<file path="src/rtl/ifetch_unit.sv">
// Instruction fetch unit: credit-limited in-order fetch with an address queue,
// a delivery FIFO towards decode, and redirect-driven discard of in-flight responses.
module ifetch_unit #(
  parameter logic [31:0] RESET_PC = 32'h0000_0000,
  parameter int unsigned DEPTH    = 2
) (
  input  logic        clk,
  input  logic        reset,
  output logic        imem_req_valid,
  input  logic        imem_req_ready,
  output logic [31:0] imem_req_addr,
  input  logic        imem_rsp_valid,
  input  logic [31:0] imem_rsp_data,
  input  logic        redirect_valid,
  input  logic [31:0] redirect_pc,
  output logic        inst_valid,
  input  logic        inst_ready,
  output logic [31:0] inst_o,
  output logic [31:0] inst_pc_o
);

  // Storage is sized for the largest legal DEPTH; pointers wrap at DEPTH-1.
  localparam int unsigned SLOTS = 4;

  logic [31:0] pc_q, pc_d;

  logic [31:0] aq_addr_q [SLOTS];
  logic [1:0]  aq_wr_q, aq_wr_d;
  logic [1:0]  aq_rd_q, aq_rd_d;
  logic [2:0]  out_q, out_d;
  logic [2:0]  disc_q, disc_d;

  logic [31:0] fifo_addr_q [SLOTS];
  logic [31:0] fifo_data_q [SLOTS];
  logic [1:0]  f_wr_q, f_wr_d;
  logic [1:0]  f_rd_q, f_rd_d;
  logic [2:0]  cnt_q, cnt_d;

  logic [3:0]  inflight;
  logic        credit_ok;
  logic        accept;
  logic        rsp_take;
  logic        rsp_keep;
  logic        pop;
  logic        head_valid;

  function automatic logic [1:0] ptr_inc(input logic [1:0] p);
    return (p == 2'(DEPTH - 1)) ? 2'd0 : p + 2'd1;
  endfunction

  assign inflight   = {1'b0, out_q} + {1'b0, cnt_q};
  assign credit_ok  = inflight < 4'(DEPTH);
  assign head_valid = cnt_q != 3'd0;

  assign imem_req_valid = !reset && !redirect_valid && credit_ok;
  assign imem_req_addr  = pc_q;

  assign accept   = imem_req_valid && imem_req_ready;
  assign rsp_take = imem_rsp_valid && (out_q != 3'd0);
  assign rsp_keep = rsp_take && (disc_q == 3'd0) && !redirect_valid;
  assign pop      = head_valid && inst_ready && !redirect_valid;

  assign inst_valid = head_valid && !reset;
  assign inst_o     = inst_valid ? fifo_data_q[f_rd_q] : '0;
  assign inst_pc_o  = inst_valid ? fifo_addr_q[f_rd_q] : '0;

  always_comb begin
    pc_d    = pc_q;
    aq_wr_d = aq_wr_q;
    aq_rd_d = aq_rd_q;
    out_d   = out_q;
    disc_d  = disc_q;
    f_wr_d  = f_wr_q;
    f_rd_d  = f_rd_q;
    cnt_d   = cnt_q;

    if (accept) begin
      pc_d    = pc_q + 32'd4;
      aq_wr_d = ptr_inc(aq_wr_q);
    end
    if (rsp_take) begin
      aq_rd_d = ptr_inc(aq_rd_q);
    end
    out_d = out_q + {2'b00, accept} - {2'b00, rsp_take};

    if (redirect_valid) begin
      // Everything still outstanding after this cycle's response becomes discard.
      pc_d   = redirect_pc & 32'hFFFF_FFFC;
      disc_d = out_q - {2'b00, rsp_take};
      f_wr_d = '0;
      f_rd_d = '0;
      cnt_d  = '0;
    end else begin
      if (rsp_take && (disc_q != 3'd0)) begin
        disc_d = disc_q - 3'd1;
      end
      if (rsp_keep) begin
        f_wr_d = ptr_inc(f_wr_q);
      end
      if (pop) begin
        f_rd_d = ptr_inc(f_rd_q);
      end
      cnt_d = cnt_q + {2'b00, rsp_keep} - {2'b00, pop};
    end
  end

  always_ff @(posedge clk) begin
    if (reset) begin
      pc_q    <= RESET_PC;
      aq_wr_q <= '0;
      aq_rd_q <= '0;
      out_q   <= '0;
      disc_q  <= '0;
      f_wr_q  <= '0;
      f_rd_q  <= '0;
      cnt_q   <= '0;
      for (int unsigned i = 0; i < SLOTS; i++) begin
        aq_addr_q[i]   <= '0;
        fifo_addr_q[i] <= '0;
        fifo_data_q[i] <= '0;
      end
    end else begin
      pc_q    <= pc_d;
      aq_wr_q <= aq_wr_d;
      aq_rd_q <= aq_rd_d;
      out_q   <= out_d;
      disc_q  <= disc_d;
      f_wr_q  <= f_wr_d;
      f_rd_q  <= f_rd_d;
      cnt_q   <= cnt_d;
      if (accept) begin
        aq_addr_q[aq_wr_q] <= pc_q;
      end
      if (rsp_keep) begin
        fifo_addr_q[f_wr_q] <= aq_addr_q[aq_rd_q];
        fifo_data_q[f_wr_q] <= imem_rsp_data;
      end
    end
  end

  // A response with nothing outstanding is a memory-side protocol error.
  a_no_orphan_rsp: assert property (@(posedge clk) disable iff (reset)
    !(imem_rsp_valid && (out_q == 3'd0)));

endmodule

</file>
<file path="config.mk">
export PLATFORM = asap7
export DESIGN_NAME = ifetch_unit
export DESIGN_NICKNAME = d
export VERILOG_FILES = /design/src/rtl/ifetch_unit.sv
export SDC_FILE = /design/constraint.sdc
export NUM_CORES = 1
export LEC_CHECK = 0
export ABC_CLOCK_PERIOD_IN_PS = 250
export BUFFER_PORTS_ARGS = -buffer_cell BUFx2_ASAP7_75t_R
export CORE_AREA = 1 1 24.4 24.6
export CORNER = BC
export DETAILED_ROUTE_END_ITERATION = 7
export DIE_AREA = 0 0 25.4 25.6
export PLACE_DENSITY = 0.79
export SLEW_MARGIN = 0
export SYNTH_ARGS = -nofsm -noshare
export SYNTH_HDL_FRONTEND = slang
export SYNTH_SLANG_ARGS = --single-unit
</file>
<file path="constraint.sdc">
# times in ps, capacitances in fF
create_clock -name clk -period 250 [get_ports clk]
set_input_delay 62.5 -clock clk [delete_from_list [all_inputs] [get_ports clk]]
set_output_delay 62.5 -clock clk [all_outputs]
set_load 3 [all_outputs]
</file>
* Yosys cells after proc, flatten, opt, wreduce, memory -nomap -nowiden
Memories as Yosys holds them, arrays and structs flattened. A register that Yosys moved wholly into a read port is not among the register bits.
Cells that the tools add are included.
** Storage, ports and cells
- Register bits :: 49
- Bits in writable memories :: 384
- Output and inout port bits :: 98
- Word-level logic and storage cells :: 84
- Memories kept :: 3
** Cells by class
- Add/subtract/negate cells :: 12
- $lt $le $gt $ge :: 1
- Equal/unequal tests :: 4
- Multiplexer cells :: 33
- Reductions and logical operators :: 22
** Memory list
- aq_addr_q :: words 4, width 32, rd ports 1, clocked after Yosys merged registers in 1, wr ports 4, line 27 : logic [31:0] aq_addr_q [SLOTS];
- fifo_addr_q :: words 4, width 32, rd ports 1, clocked after Yosys merged registers in 1, wr ports 4, line 33 : logic [31:0] fifo_addr_q [SLOTS];
- fifo_data_q :: words 4, width 32, rd ports 1, clocked after Yosys merged registers in 1, wr ports 4, line 34 : logic [31:0] fifo_data_q [SLOTS];
** Operators with widths (number)
- $mux W32 :: 7
- $reduce_or A32 Y1 :: 3
- $add A32 B3 Y32 const B :: 1
- $mux W2 :: 13
- $mux W1 :: 11
- $logic_and A1 B1 Y1 :: 10
- $reduce_bool A3 Y1 :: 3
- $sub A3 B1 Y3 :: 3
- $add A2 B1 Y2 const B :: 4
- $eq A2 B1 Y1 const B :: 4
- $add A3 B1 Y3 :: 2
- $mux W3 :: 2
- $add A3 B3 Y4 :: 1
- $lt A4 B2 Y1 const B :: 1
- $reduce_bool A2 Y1 :: 2
- $logic_not A3 Y1 :: 1
- $sub A3 B1 Y3 const B :: 1
- $logic_not A1 Y1 :: 2
- $reduce_or A2 Y1 :: 1

* Logic depth before layout (Yosys ltp)
Gate-level depths: netlist (run 1).
- Depth after elaboration :: 9
- Gate-level depth with buffers :: 10

* Worst setup path before layout (run 1)
Ideal clock, no wire load.
- Path type :: input to register
- Start :: in redirect_valid
- End :: reg cnt_q[2]
- Setup time :: 15.1 ps
- Arrival time :: 255.7 ps
- Slack :: -20.8 ps
- Stages on the path :: 9
- Path buffers :: 2
- Path through :: BUFx2 OR5x1 BUFx2 NAND3x1 AOI21x1 FAx1 XNOR2x2 XNOR2x2 AND2x2
** Between the ends
- Cells in the longest elaborated chain, start to end :: 4
- Elaborated cells on any way between the ends :: 6
- Classes of those cells :: 2 x add/sub; 4 x reduce/logical
** Ends and longest elaborated chain
- start: declaration :: line 14 : input logic redirect_valid,
- $logic_not A1 Y1 :: line 60, 61
- $logic_and A1 B1 Y1 :: line 60 : assign rsp_keep = rsp_take && (disc_q == 3'd0) && !redirect_valid;
- $add A3 B1 Y3 :: line 103 : cnt_d = cnt_q + {2'b00, rsp_keep} - {2'b00, pop};
- $sub A3 B1 Y3 :: line 103
- end signal: assignment :: line 130 : cnt_q <= cnt_d;
- end: declaration :: line 37 : logic [2:0] cnt_q, cnt_d;
Several ways; a longest one is shown, not always the timed one.
A chain may end at the register's enable or synchronous reset.

==> flow_summary.yaml, run 1 <==
status:
  status: "finished with violations"
  failed_checks: "negative setup slack"
clock_tree:
  clk_pin_slew_ps: 22
  cts-root-buf: "BUFx8"
  htreeDepth: 1
  clock_path_buffers: 3
  numCtsBuffers: 22
  worstSkewPairLatency_ps: 72
  clock-sinks: 419
  cts_tree: "built"
power:
  p_sw_share_pct: 24.8
  pwr-share-seq_pct: 53.3
  ir_drop_uv: 6170
  p_comb_share_pct: 9.1
  p_leak_nw: 259
  clkPwrFrac_pct: 37.6
  power.switching_mw: 1.22
  power_density_mw_per_mm2: 14600
  p_int_mw: 3.71
floorplan:
  die_x_um: 25.4
  start_util_pct: 54.2
  die_height_um: 25.6
  die_area_um2: 650
  rows: 87
  io_pins: 168
  coreArea_um2: 548
global_route:
  grt_max_degree: 69
  grt_pass1_wl_um: 10000
  grt_usage_pct: 11.6
  grt-ovfl-total: 0
  first_global_vias: 19925
route:
  drcViolationCount: 0
  via_count: 21550
  ant_nets: 0
  dr.pass1.iters: 4
  wl_per_cell_um: 2.45
  drtIter0Drc: 530
  via_per_inst: 8.22
  wl_um: 6430
timing:
  setup_viol: 64
  fin_crit_sh_pct: 124
  drv_slew: 0
  finalCriticalPeriod_ps: 311
  fmax_mhz: 3220
  rsz0062_at_grt: "yes"
  slew-limit-headroom_pct: 47.7
  skew_ps: 7.62
  final_hold_viol_count: 0
  tightest_slew_ps: 167
  setup_tns_ps: -3526
  setup_ws_ps: -61.0
layout:
  multi_input_area_um2: 146
  layout-drive-gt1-share_pct: 37.7
  fin_area_um2: 337
  antenna_cells: 0
  regArea_um2: 122
  nFillCells: 2519
  area_growth_syn_to_layout_pct: 13.3
  nets: 2505
placed_design:
  port_buffers: 161
  gp_congestion: 0.557
  dpl.hpwl_um: 4090
  placed_area_um2: 313
setup_path:
  cp_max_fo: 7
  r2r_start: "out_q[2]"
  critPathRequiredTime_ps: 188
  start_kind: "register"
  worstPathArrival_ps: 249
  end_kind: "output port"
  crit_type: "reg -> out"
yosys:
  yosysMostFrequentCell: "DFFHQNx1"
  synth_async_sr_flop_share_pct: 0
  ys_seq_elements: 419
  ys_seq_area_share_pct: 41.1
  synth_top_cells_by_count: "419 x DFFHQNx1, 312 x OAI21x1, 282 x OA21x2"
  synthTopCellsByArea: "DFFHQNx1 41%, OAI21x1 12%, OA21x2 9.7%"
  synth_top_area_cell: "DFFHQNx1"
  post-synth-top-area-fraction_pct: 41.1
  synthDistinctLibCells: 38
  syn_inst: 2281
  syn_area_per_cell_um2: 0.130
  synthFlopType: "DFFHQNx1"
  syn_area_um2: 297
  yosysWarnings: 1
hold_path:
  hold_path.class: "in -> reg"
  hold_start: "imem_rsp_data[20]"
run:
  maxCapViolations: 0
routing by layer:
metal  share of wire (%)  wire, um  vias to the layer above  track usage (%)
M3                    50      3240                     1453             25.2
M2                    35      2270                    11786             27.1
M5                   2.1       138                        0             1.50
M7                     0         0                        -                0
M4                    12       780                      138             2.18
M6                     0         0                        0                0
M1                     -         -                     8173                -
state kept, by name, summed over array words and instances, names as in the netlist, 3 cells and up, named ones only:
signal / flops
cnt_q: 3
imem_req_addr: 30
disc_q: 3
fifo_addr_q: 120
aq_addr_q: 120
fifo_data_q: 128
out_q: 3
cell usage in the layout (no fill, tap or decap), types with 83 or more instances in the layout:
cell type  netlist  layout
INVx1          234     233
BUFx3           32     103
AO32x1          83      83
BUFx2          180     102
OA21x2         282     282
DFFHQNx1       419     415
OAI21x1        312     312
OR3x1          143     143
BUFx6f           9     131
NAND2x1        165     147
OA211x2        162     162
stage by stage:
| step | instances | util [%] | hold slack (ps) | total power, mW | setup slack, ps |
|---|---|---|---|---|---|
| 6_report | 2623 | 61.4 | 5.96 | 4.93 | -61.0 |
| 5_1_grt | 2623 | 61.4 | 4.07 | 5.01 | -65.3 |
| 4_1_cts | 2613 | 60.7 | 0.274 | 4.93 | -56.4 |
| 3_5_place_dp | 2537 | 57.1 | 33.2 | 3.16 | -9.01 |
| 3_3_place_gp | 2537 | 57.1 | 32.8 | 3.15 | -6.34 |
| 2_1_floorplan | 2284 | - | 31.9 | 3.06 | -0.322 |
final timing paths:
path                                           end  slack, ps  cells past startpoint
worst max register to register   fifo_data_q[2][9]          2                      8
worst min register to register            register         33                      1
worst min-delay path            fifo_data_q[1][20]          6                      2
worst max-delay path                 inst_pc_o[12]        -61                      7
power by group through the flow:
stage	clock, mW	combinational (mW)	sequential, mW
floorplan	0	0.355	2.71
finish	1.85	0.447	2.63
global route	1.92	0.464	2.63
detailed placement	0	0.438	2.72
CTS	1.86	0.443	2.63
global placement	0	0.433	2.72
area by class of cell:
| class | count | area share, % |
|---|---|---|
| Multi-Input combinational cell | 1387 | 43.4 |
| Sequential cell | 419 | 36.3 |
| Timing Repair Buffer | 366 | 13.0 |
| Inverter | 234 | 3.05 |
| Clock buffer | 30 | 2.38 |
| Tap cell | 174 | 1.51 |
| Clock inverter | 9 | 0.290 |
| Tie cell | 4 | 0.0520 |
critical path, cell delays in order (launching register included):
cell	delay (ps)
DFFHQNx3	53
BUFx6f	16
BUFx12f	13
BUFx16f	19
NAND2x1	6
OA211x2	25
OA21x2	20
BUFx6f	14
timing repair:
item,CTS,global route
pin swaps,18,29
endpoints found under the hold margin,0,1
hold buffers,0,1
setup buffers,12,7
gates resized for setup,166,51
setup endpoints to repair,65,64
gates cloned,26,3
cells by family after synthesis:
group,synth area share (%)
AOI/OAI and AO/OA,34.8
buffers and inverters,10.1
xor gates and xnor gates,0.815
adders and majority gates,0.0687
and+or+nand+nor,13.1
other,0.0147
DFF,41.1
Power figures use the tool's default switching activity.
==> run 2, diff against run 1 <==
ABC_AREA = 1   (was unset)
ABC_CLOCK_PERIOD_IN_PS = 324   (was 250)
CORE_AREA = 3 3 24.8 25   (was 1 1 24.4 24.6)
DIE_AREA = 0 0 27.8 28   (was 0 0 25.4 25.6)
PLACE_DENSITY = 0.83   (was 0.79)
clock period = 324 ps   (was 250 ps; I/O delays follow)
==> run 2 against run 1 <==
Net effect:
- the run still ends with negative setup slack unresolved
- via count is 12% lower
- clock skew grew 1.5 ps
- hold slack better by 16 ps
- synthesized cell count is 9.8% lower
- utilization grew 4.0 points
- worst setup slack better by 31 ps
- final area decreased by 8.7%
- final cell count is 12% lower
- sequential power fell by 23%
- register-to-register slack better by 46 ps
- die area is 20% higher
- combinational power shrank 16%
- largest power group unchanged
==> flow_summary.yaml, run 2 <==
route:
  wl_m2_um: 2190
  via_count: 19004
  via_per_inst: 8.19
  ant_nets: 0
  drtIter0Drc: 388
  wl_per_cell_um: 2.68
  wl_um: 6220
  drcViolationCount: 0
  dr.pass1.iters: 4
  dr_wl_m3_um: 3140
  wl_m4_um: 751
setup_path:
  crit_type: "reg -> out"
  r2r_setup_slack_ps: 48
  r2r_cells: 7
  cp_max_fo: 62
  start_kind: "register"
  critPathRequiredTime_ps: 243
  end_kind: "output port"
  r2r-end: "fifo_addr_q[0][9]"
  r2r_start: "disc_q[0]"
  worstPathArrival_ps: 273
yosys:
  syn_area_um2: 285
  synthDistinctLibCells: 33
  ys_seq_area_share_pct: 42.9
  syn_inst: 2057
  synthFlopType: "DFFHQNx1"
  syn_area_per_cell_um2: 0.138
  ys_seq_elements: 419
  post-synth-top-area-fraction_pct: 42.9
  synth_top_area_cell: "DFFHQNx1"
  yosysMostFrequentCell: "DFFHQNx1"
  synth_top_cells_by_count: "419 x DFFHQNx1, 388 x AO21x1, 247 x OAI22x1"
  synth_async_sr_flop_share_pct: 0
  yosysWarnings: 1
  synthTopCellsByArea: "DFFHQNx1 43%, OAI22x1 13%, AO21x1 12%"
floorplan:
  coreArea_um2: 470
  die_area_um2: 778
  io_pins: 168
  rows: 80
  die_x_um: 27.8
  start_util_pct: 60.5
  die_height_um: 28
timing:
  setup_tns_ps: -712
  hold_slack_ps: 22.3
  skew_ps: 9.09
  tightest_slew_ps: 174
  slew-limit-headroom_pct: 45.7
  final_hold_viol_count: 0
  rsz0062_at_grt: "yes"
  drv_slew: 0
  fin_crit_sh_pct: 109
  fmax_mhz: 2820
  finalCriticalPeriod_ps: 354
  setup_viol: 39
  setup_ws_ps: -30.4
clock_tree:
  ctsHoldBuffers: 0
  clock_path_buffers: 3
  htreeDepth: 1
  clk_pin_slew_ps: 16
  cts_tree: "built"
  cts-root-buf: "BUFx8"
  worstSkewPairLatency_ps: 73
  clock-sinks: 419
  numCtsBuffers: 22
status:
  status: "finished with violations"
  failed_checks: "negative setup slack"
placed_design:
  gp_congestion: 0.542
  dpl.hpwl_um: 4310
  pre_cts_slack_ps: 19.1
  port_buffers: 161
layout:
  layout-drive-gt1-share_pct: 18.5
  area_growth_syn_to_layout_pct: 8.00
  largest_reg_flops: 128
  regMostFlops: "fifo_data_q"
  nets: 2214
  largestRegisters: "fifo_data_q (128), aq_addr_q (120), fifo_addr_q (120)"
  utilization_pct: 65.4
  nFillCells: 2339
  final_cell_mix: "418 x DFFHQNx1, 384 x AO21x1, 247 x OAI22x1"
  final_common_cell: "DFFHQNx1"
  antenna_cells: 0
hold_path:
  hold_start: "redirect_pc[21]"
  whs_endpoint: "imem_req_addr[21]"
  holdPathStages: 3
  hold_path.class: "in -> reg"
power:
  ir_drop_uv: 11000
  power.total_mw: 3.97
  p_leak_nw: 187
  power_density_mw_per_mm2: 12900
run:
  maxCapViolations: 0
global_route:
  grt_pass1_wl_um: 9540
  grt-ovfl-total: 0
  first_global_vias: 17369
  grt_max_degree: 63
  grt_usage_pct: 9.19
==> run 2: changes by cell type after synthesis, moves of 42 or more <==
cell	before	now
OR3x1	143	3
INVx1	234	150
OA21x2	282	14
OA211x2	162	2
AOI21x1	13	103
OAI22x1	0	247
OAI21x1	312	140
AO21x1	74	388
NAND2x1	165	207
AO32x1	83	0
==> run 2: how the worst max path moves through the flow <==
| stage | startpoint | to | slack (ps) | cells after the start |
|---|---|---|---|---|
| finish | register | inst_pc_o[16] | -30 | 5 |
| detailed placement | redirect_valid | fifo_addr_q[0][9] | 19 | 7 |
| global placement | redirect_valid | fifo_addr_q[0][4] | 21 | 7 |
| floorplan | reset | inst_o[10] | 54 | 5 |
| global route | register | inst_pc_o[24] | -5 | 4 |
| CTS | register | inst_pc_o[23] | 0.008 | 6 |
==> run 2: logic make-up (layout without fill, tap and decap cells) <==
| logic type | Yosys count | after routing | synth area share (%) |
|---|---|---|---|
| AO/OA/AOI/OAI | 923 | 923 | 36.6 |
| AND/OR/NAND/NOR | 357 | 357 | 12.0 |
| XOR/XNOR | 9 | 9 | 0.507 |
| flip-flops | 419 | 419 | 42.9 |
| adder cells (fa/ha/maj) | 1 | 1 | 0.0717 |
| buffers and inverters | 347 | 446 | 7.88 |
| other | 1 | 4 | 0.0154 |
==> run 2: metrics by stage <==
step	cells	area (um2)
after floorplan	2060	285
after global placement	2269	294
after detailed placement	2269	294
after CTS	2314	306
after global routing	2319	307
final	2319	307
==> run 2: repair_timing <==
action,in CTS,in global routing
pin swaps,0,4
cloned,2,2
setup buffers,3,3
gates resized for setup,25,17
setup endpoints to repair,63,62
==> run 2: final cells by class <==
cell class                      instances  area, um2  area share [%]
Tie cell                                4      0.175          0.0569
Clock inverter                          6      0.714           0.232
Inverter                              155       6.95            2.26
Clock buffer                           34       9.90            3.22
Timing Repair Buffer                  250       22.5            7.33
Timing Repair inverter                  1     0.0875          0.0285
Tap cell                              160       4.67            1.52
Multi-Input combinational cell       1290        140            45.6
Sequential cell                       419        122            39.8
==> run 2: power breakdown <==
part	internal [mW]	switching (mW)
sequential	1.99	0.0353
combinational	0.130	0.244
clock	0.878	0.698
total	2.99	0.978
==> run 2: layer usage <==
metal | GRT usage [%] | vias to the layer above | part of all wire (%)
M6 | 0 | 0 | 0
M3 | 19.2 | 1133 | 50
M2 | 21.1 | 10493 | 35
M7 | 0 | - | 0
M1 | - | 7253 | -
M5 | 1.53 | 2 | 2.2
M4 | 2.48 | 123 | 12
==> run 2: worst max-delay path, stage by stage, from the launching register on <==
cell and delay [ps]:
DFFHQNx2 59, BUFx16f 27, AO21x1 32, AO21x1 17, AOI21x1 14, BUFx3 19
==> run 3, diff against run 2 <==
CORE_AREA = 3 3 29 21.4   (was 3 3 24.8 25)
DIE_AREA = 0 0 32 24.4   (was 0 0 27.8 28)
==> run 3 against run 2 <==
Net effect:
- the flow still finishes with violations (negative setup slack)
- maximum frequency rose by 7.9%
- via count increased by 2.0%
- clock-buffer cell count is 4 lower
- utilization fell by 0.34 points
- power shrank 5.5%
- critical path depth grew 1
- clock skew decreased by 1.8 ps
- hold slack gained 1.8 ps
- first-iteration DRC count decreased by 3.6%
- flip-flop and latch count did not move
- die area rose by 0.31%
- global-route usage is 0.20 points higher
==> flow_summary.yaml, run 3 (same netlist as run 2, synthesis figures left out) <==
layout:
  regMostFlops: "fifo_data_q"
  largest_reg_flops: 128
  nFillCells: 2237
  fin_area_um2: 306
  area_growth_syn_to_layout_pct: 7.40
  final_common_cell: "DFFHQNx1"
  layout-drive-gt1-share_pct: 18.1
  regArea_um2: 122
  largestRegisters: "fifo_data_q (128), aq_addr_q (120), fifo_addr_q (120)"
  multi_input_area_um2: 140
  nets: 2206
  antenna_cells: 0
  final_cell_mix: "418 x DFFHQNx1, 384 x AO21x1, 247 x OAI22x1"
  fin_cells: 2317
run:
  maxCapViolations: 0
timing:
  rsz0062_at_grt: "yes"
  fin_crit_sh_pct: 101
  drv_slew: 0
  slew-limit-headroom_pct: 42.3
  skew_ps: 7.25
  setup_ws_ps: -4.55
  setup_viol: 8
  final_hold_viol_count: 0
  finalCriticalPeriod_ps: 329
  fmax_mhz: 3040
  tightest_slew_ps: 185
clock_tree:
  cts_tree: "built"
  worstSkewPairLatency_ps: 69
  clk_pin_slew_ps: 18
  clock_path_buffers: 3
  cts-root-buf: "BUFx8"
  numCtsBuffers: 21
  clock-sinks: 419
  htreeDepth: 1
setup_path:
  critPathRequiredTime_ps: 243
  end_kind: "output port"
  start_kind: "register"
  crit_type: "reg -> out"
  worstPathArrival_ps: 248
  cp_max_fo: 31
placed_design:
  dpl.hpwl_um: 4390
  gp_congestion: 0.574
  dp.cells: 2270
  port_buffers: 161
  placed_area_um2: 294
  pre_cts_slack_ps: 20.4
status:
  failed_checks: "negative setup slack"
  status: "finished with violations"
power:
  power_density_mw_per_mm2: 12300
  ir_drop_uv: 5550
  p_leak_nw: 187
global_route:
  grt-ovfl-total: 0
  grt_usage_pct: 9.39
  grt_pass1_wl_um: 9670
  first_global_vias: 17495
  grt_max_degree: 125
floorplan:
  start_util_pct: 60.6
  rows: 67
  die_x_um: 32
  io_pins: 168
  coreArea_um2: 470
  die_height_um: 24.4
  die_area_um2: 781
route:
  drtIter0Drc: 374
  ant_nets: 0
  via_per_inst: 8.36
  dr.pass1.iters: 4
  wl_per_cell_um: 2.79
  via_count: 19376
  wl_um: 6460
  drcViolationCount: 0
hold_path:
  hold_path.class: "in -> reg"
[run 3: cell count changes in the layout (fill, tap and decap cells not counted), moves of 2 or more]
cell / previous run / this run
BUFx2: 155 / 126
BUFx3: 61 / 82
BUFx24: 5 / 1
BUFx12: 1 / 4
BUFx16f: 22 / 20
INVx3: 6 / 4
INVx5: 0 / 2
[run 3: final timing paths]
path,start,end,slack [ps],cells past startpoint
setup / recovery,register,inst_pc_o[21],-5,6
hold / removal,redirect_pc[16],imem_req_addr[16],24,3
setup reg to reg,out_q[1],aq_addr_q[1][16],43,8
hold reg to reg,fifo_data_q[0][6],fifo_data_q[0][6],34,1
[run 3: worst max-delay path, stage by stage, from the launching register on]
cell and delay (ps):
DFFHQNx2 56, BUFx3 22, BUFx16f 18, AO21x1 21, AO21x1 18, AOI21x1 12, BUFx3 18
[run 3: timing repair]
action | CTS | global route
setup buffers | 1 | 5
pin swaps | 0 | 49
resized for setup | 9 | 62
hold buffers | 0 | 0
cloned | 0 | 4
setup endpoints to repair | 62 | 62
[run 3: through the flow]
step / hold slack [ps] / total power [mW] / util [%] / TNS [ps]
final: 24.1 / 3.75 / 65.1 / -12.6
after global routing: 22.3 / 3.82 / 65.1 / -103
after CTS: 22.6 / 3.76 / 64.5 / 0
after detailed placement: 34.4 / 2.46 / 62.6 / 0
after global placement: 34.0 / 2.45 / 62.6 / 0
after floorplan: 33.3 / 2.40 / - / 0
[run 3: cell type report]
cell class              count  share of cell area [%]
flip-flops and latches    419                    40.0
multi-input cells        1290                    45.9
repair buffers            244                    7.52
tie cells                   4                  0.0572
inverters                 155                    2.26
clock inverters             7                   0.210
well taps                 168                    1.60
clock buffers              30                    2.53
[run 3: where the power goes]
group          total (mW)  internal [mW]  switching [mW]
clock network        1.36          0.679           0.683
registers            2.02           1.98          0.0363
logic               0.373          0.128           0.245
[run 3: per-layer routing]
metal	track usage, %	vias to the layer above	wire, um
M7	0	-	0
M6	0	0	0
M5	2.08	0	264
M4	2.86	169	879
M3	18.8	1394	3030
M2	21.8	10578	2290
M1	-	7235	-
